$ cat config.mk
export PLATFORM = ihp-sg13g2
export DESIGN_NAME = led_matrix_scan_ctrl
export DESIGN_NICKNAME = d
export VERILOG_FILES = /design/src/rtl/led_matrix_pkg.sv /design/src/rtl/led_bcm_timer.sv /design/src/rtl/led_matrix_scan_ctrl.sv
export SDC_FILE = /design/constraint.sdc
export NUM_CORES = 1
export LEC_CHECK = 0
export BUFFER_PORTS_ARGS = -buffer_cell sg13g2_buf_2
export CORE_MARGIN = 20
export CORE_UTILIZATION = 30
export CTS_BUF_LIST = sg13g2_buf_4 sg13g2_buf_8
export DETAILED_ROUTE_END_ITERATION = 12
export GPL_ROUTABILITY_DRIVEN = 0
export PLACE_DENSITY = 0.51
export SLEW_MARGIN = 20
export SYNTH_ARGS = -nofsm -noshare
export SYNTH_HDL_FRONTEND = slang
export SYNTH_SLANG_ARGS = --single-unit
$ cat constraint.sdc
create_clock -name clk -period 3.3 [get_ports clk]
set_input_delay 0.66 -clock clk [delete_from_list [all_inputs] [get_ports clk]]
set_output_delay 0.66 -clock clk [all_outputs]
set_load 0.1 [all_outputs]
$ cat src/rtl/led_matrix_pkg.sv
// Shared types, default geometry and a constant-evaluable log2 helper for the LED matrix scanner.
package led_matrix_pkg;

  typedef enum logic [1:0] {StIdle, StShift, StLatch, StDisplay} scan_state_t;

  localparam int unsigned DefCols      = 32;
  localparam int unsigned DefRows      = 16;
  localparam int unsigned DefBpc       = 4;
  localparam int unsigned DefBaseTicks = 8;

  // Ceiling log2, never below 1 so it can size a vector directly.
  function automatic int unsigned clog2(input int unsigned v);
    int unsigned r;
    r = 0;
    for (int i = 0; i < 32; i++) begin
      if ((64'd1 << r) < 64'(v)) r++;
    end
    return (r == 0) ? 1 : r;
  endfunction

endpackage

$ cat src/rtl/led_bcm_timer.sv
// Loadable down-counter that times one binary-weighted display slot.
module led_bcm_timer #(
  parameter int unsigned Width = 7
) (
  input  logic             clk_i,
  input  logic             rst_i,
  input  logic             load_i,
  input  logic [Width-1:0] load_val_i,
  input  logic             en_i,
  output logic             done_o
);

  logic [Width-1:0] cnt_q, cnt_d;

  always_comb begin
    cnt_d = cnt_q;
    if (load_i) begin
      cnt_d = load_val_i;
    end else if (en_i && (cnt_q != '0)) begin
      cnt_d = cnt_q - Width'(1);
    end
  end

  always_ff @(posedge clk_i or posedge rst_i) begin
    if (rst_i) cnt_q <= '0;
    else       cnt_q <= cnt_d;
  end

  assign done_o = en_i && (cnt_q == Width'(1));

endmodule

$ cat src/rtl/led_matrix_scan_ctrl.sv
// BCM scan sequencer: shifts one bit plane of one row into the panel, latches it,
// then lights it for BASE_TICKS<<plane cycles, walking all planes and rows forever.
module led_matrix_scan_ctrl
  import led_matrix_pkg::*;
#(
  parameter int unsigned COLS       = DefCols,
  parameter int unsigned ROWS       = DefRows,
  parameter int unsigned BPC        = DefBpc,
  parameter int unsigned BASE_TICKS = DefBaseTicks
) (
  input  logic                         clk,
  input  logic                         reset,
  input  logic                         enable,
  output logic                         mem_rd_en,
  output logic [clog2(ROWS*COLS)-1:0]  mem_rd_addr,
  input  logic [3*BPC-1:0]             mem_rd_data,
  output logic                         led_r_,
  output logic                         led_g_,
  output logic                         led_b_,
  output logic                         pnl_clk,
  output logic                         pnl_lat,
  output logic                         pnl_oe_,
  output logic [clog2(ROWS)-1:0]       pnl_row,
  output logic                         frame_done
);

  localparam int unsigned AW = clog2(ROWS * COLS);
  localparam int unsigned RW = clog2(ROWS);
  localparam int unsigned KW = clog2(2 * COLS + 2);
  localparam int unsigned PW = clog2(BPC);
  localparam int unsigned TW = BPC - 1 + clog2(BASE_TICKS + 1);

  scan_state_t   state_q, state_d;
  logic [KW-1:0] k_q, k_d;
  logic [RW-1:0] row_q, row_d;
  logic [PW-1:0] plane_q, plane_d;
  logic [2:0]    led_q, led_d;
  logic          pnl_clk_q, pnl_clk_d;
  logic [RW-1:0] pnl_row_q, pnl_row_d;
  logic          frame_done_q, frame_done_d;
  logic          tmr_done;

  logic [BPC-1:0] pix_r, pix_g, pix_b;
  assign pix_r = mem_rd_data[3*BPC-1:2*BPC];
  assign pix_g = mem_rd_data[2*BPC-1:BPC];
  assign pix_b = mem_rd_data[BPC-1:0];

  led_bcm_timer #(
    .Width (TW)
  ) u_timer (
    .clk_i      (clk),
    .rst_i      (reset),
    .load_i     ((state_q == StLatch) && (k_q == KW'(1))),
    .load_val_i (TW'(BASE_TICKS) << plane_q),
    .en_i       (state_q == StDisplay),
    .done_o     (tmr_done)
  );

  always_comb begin
    state_d      = state_q;
    k_d          = k_q;
    row_d        = row_q;
    plane_d      = plane_q;
    led_d        = led_q;
    pnl_row_d    = pnl_row_q;
    pnl_clk_d    = 1'b0;
    frame_done_d = 1'b0;
    unique case (state_q)
      StIdle: begin
        if (enable) begin
          state_d = StShift;
          k_d     = '0;
        end
      end
      StShift: begin
        k_d = k_q + KW'(1);
        // Read data is valid on odd cycles; it drives the pins for the next two.
        if (k_q[0] && (k_q < KW'(2 * COLS))) begin
          led_d = ~{pix_r[plane_q], pix_g[plane_q], pix_b[plane_q]};
        end
        pnl_clk_d = !k_q[0] && (k_q >= KW'(2));
        if (k_q == KW'(2 * COLS + 1)) begin
          state_d = StLatch;
          k_d     = '0;
        end
      end
      StLatch: begin
        k_d = k_q + KW'(1);
        if ((k_q == '0) && (plane_q == '0)) pnl_row_d = row_q;
        if (k_q == KW'(1)) begin
          state_d = StDisplay;
          k_d     = '0;
        end
      end
      StDisplay: begin
        if (tmr_done) begin
          if (plane_q != PW'(BPC - 1)) begin
            plane_d = plane_q + PW'(1);
          end else begin
            plane_d = '0;
            if (row_q == RW'(ROWS - 1)) begin
              row_d        = '0;
              frame_done_d = 1'b1;
            end else begin
              row_d = row_q + RW'(1);
            end
          end
          k_d = '0;
          if (enable) begin
            state_d = StShift;
          end else begin
            state_d = StIdle;
            row_d   = '0;
            plane_d = '0;
          end
        end
      end
      default: state_d = StIdle;
    endcase
  end

  always_ff @(posedge clk or posedge reset) begin
    if (reset) begin
      state_q      <= StIdle;
      k_q          <= '0;
      row_q        <= '0;
      plane_q      <= '0;
      led_q        <= 3'b111;
      pnl_clk_q    <= 1'b0;
      pnl_row_q    <= '0;
      frame_done_q <= 1'b0;
    end else begin
      state_q      <= state_d;
      k_q          <= k_d;
      row_q        <= row_d;
      plane_q      <= plane_d;
      led_q        <= led_d;
      pnl_clk_q    <= pnl_clk_d;
      pnl_row_q    <= pnl_row_d;
      frame_done_q <= frame_done_d;
    end
  end

  assign mem_rd_en   = (state_q == StShift) && !k_q[0] && (k_q < KW'(2 * COLS));
  assign mem_rd_addr = AW'(32'(row_q) * COLS + 32'(k_q >> 1));
  assign led_r_      = led_q[2];
  assign led_g_      = led_q[1];
  assign led_b_      = led_q[0];
  assign pnl_clk     = pnl_clk_q;
  assign pnl_lat     = (state_q == StLatch) && (k_q == '0);
  assign pnl_oe_     = (state_q != StDisplay);
  assign pnl_row     = pnl_row_q;
  assign frame_done  = frame_done_q;

endmodule

==> impl_metrics.toml <==
[routing]
dr.pass1.iters = 4
initialDrtViolationCount = 81
wl_mm = 6.32
drc = 0
vias = 1513
via_per_inst = 6.20
drtAntennaViolNets = 0
wl_per_cell_um = 25.9

[yosys]
synthDistinctLibCells = 29
ys_warn_count = 1
syn_nets = 216
ys_ff_latch = 31
synth_area_per_cell_um2 = 15.9
syn_inst = 201
ys_seq_area_share_pct = 47.6
netlist_area_um2 = 3190

[timing]
fin_crit_ps = 1880
timing.final.crit_share_pct = 56.9
whs_ps = 283
setup-tns-final_ps = 0
setup_viol = 0
slew_headroom_pct = 82.4
tightest_slew_ps = 441
fanout_violations = 0
rsz0062_at_grt = "no"
max_freq_ghz = 0.532
fin_skew_ps = 4.24
finalHoldViolCount = 0
report.final.slew_viol_count = 0

[placed_design]
dp.cells = 234
hpwlAfterDp_mm = 4.83
portBuffers = 35

[cts]
cts.sinks = 31
cts.clk_slew.worst_paths_ps = 40
cts_tree = "built"
cts_buffers = 9
clk_path_buf_depth = 2
cts_resized = 0
root_buffer = "buf_4"
postCtsSetupRepairBufs = 0
cts_hold_buf = 0
cts.htree.levels = 3
insertion_delay_ps = 220

[power_and_ir_drop]
clkPwrFrac_pct = 12.4
p_seq_share_pct = 47.0
p_leak_uw = 0.415
peakVddDrop_mv = 3.08
p_per_area_nw_per_um2 = 418
netSwitchingFraction_pct = 38.4
p_comb_share_pct = 40.6
intPower_uw = 933
switchingPower_uw = 581

[die]
die_h_um = 143
rows = 26
ios = 36
design.die.area_um2 = 20500
nWellTaps = 0
coreArea_um2 = 10100
die_w_um = 143
start_util_pct = 31.6

[cells_and_area]
finalCoreUtilization_pct = 35.9
instances_no_fill = 244
nets = 260
final_common_cell = "buf_2"
nFillCells = 683
area_growth_pct = 13.6
drive_gt1_share_pct = 19.3
layout_common_cells = "35 x buf_2, 31 x dfrbpq_1, 30 x o21ai_1"
num_antenna_cells = 0
seqCellArea_um2 = 1520
multiInputGateArea_um2 = 1530

[min_path]
hp-class = "reg -> reg"

[grt]
grt_usage_pct = 4.50
grt_antenna_before_repair = 0
grt_overflow = 0
grt_first_pass_wirelength_mm = 9.88
first_global_vias = 1548
grt_start_max_net_pins = 9

[run]
maxCapViolations = 0

[critical_path]
start_kind = "register"
arrival_ps = 1220
cp-end-kind = "primary output"
worst_ep_required_time_ps = 2640
path_max_fanout = 7
criticalPathCategory = "reg -> out"

[outcome]
status = "completed"
-- power groups by stage --
stage	sequential [µW]	clock (µW)	combinational, µW
6_report	712	188	615
5_1_grt	722	212	670
4_1_cts	712	196	627
3_5_place_dp	718	0	622
3_3_place_gp	715	0	629
2_1_floorplan	709	0	497
-- critical path, stage by stage (launching register included) --
cell,delay [ps]
dfrbpq_1,240
or4_1,250
nor3_2,170
and2_1,130
buf_2,210
-- layout make-up --
cell class                      instances  area share, %
Clock buffer                            9           3.60
Multi-Input combinational cell        148           42.1
Inverter                               10           1.55
Clock inverter                          1          0.150
Timing Repair Buffer                   45           10.8
Sequential cell                        31           41.9
-- path summary, 6_finish.rpt --
path                                  from         end  slack, ps  depth (start not counted)
worst max-delay path                k_q[6]     pnl_lat       1420                          4
worst min-delay path            pnl_row[3]  pnl_row[3]        280                          2
worst max register to register      k_q[6]  pnl_row[2]       2000                          4
worst min register to register  pnl_row[3]  pnl_row[3]        280                          2
max in group asynchronous            reset      k_q[4]       2030                          4
min in group asynchronous            reset    led_q[2]        720                          2
-- synthesized netlist by cell type --
library cell | number | area [µm²]
or2_1 | 6 | 54.4
nand4_1 | 3 | 32.7
buf_1 | 9 | 65.3
nand2_1 | 19 | 138
nor2_1 | 7 | 50.8
nor2b_1 | 5 | 45.4
xor2_1 | 1 | 14.5
inv_2 | 1 | 7.26
dfrbpq_1 | 31 | 1520
or4_1 | 2 | 29.0
nand3_1 | 10 | 90.7
a21oi_1 | 13 | 118
a221oi_1 | 3 | 43.5
nor3_1 | 8 | 72.6
xnor2_1 | 3 | 43.5
a21o_1 | 1 | 12.7
and3_1 | 2 | 25.4
nand2b_1 | 7 | 63.5
and2_1 | 11 | 99.8
nand2b_2 | 1 | 14.5
nand3b_1 | 3 | 38.1
buf_2 | 3 | 27.2
mux2_1 | 5 | 90.7
inv_1 | 9 | 49.0
or3_1 | 1 | 12.7
o21ai_1 | 30 | 272
nor4_1 | 3 | 32.7
mux4_1 | 3 | 114
nor3_2 | 1 | 16.3
-- through the flow --
stage | worst slack [ps] | cell area [µm²] | power, µW
global route | 1330 | 3630 | 1600
CTS | 1410 | 3630 | 1530
detailed placement | 1660 | 3490 | 1340
floorplan | 1290 | 3190 | 1210
global placement | 1670 | 3490 | 1340
finish | 1420 | 3630 | 1520
-- kinds of logic (layout without fill, tap and decap cells) --
family | after synthesis | after routing | share of synthesized area, %
buffers and inverters | 22 | 65 | 4.66
muxes | 8 | 8 | 6.42
xor gates and xnor gates | 4 | 4 | 1.82
and+or+nand+nor | 89 | 89 | 25.6
AOI/OAI and AO/OA | 47 | 47 | 14.0
DFF | 31 | 31 | 47.6
-- state kept, by name, indices dropped and copies added (netlist names) --
register	count
state_q	2
pnl_row	4
k_q	7
frame_done	1
u_timer.cnt_q	7
led_q	3
pnl_clk	1
plane_q	2
row_q	4
-- per-layer routing --
| metal | global-route usage, % | wire length, µm | vias to the layer above |
|---|---|---|---|
| Metal1 | - | - | 814 |
| Metal2 | 11.9 | 3500 | 688 |
| Metal3 | 6.75 | 2740 | 11 |
| Metal4 | 0 | 83 | 0 |
| Metal5 | 0 | 0 | - |
No activity file was read; power rests on OpenSTA's default activity.
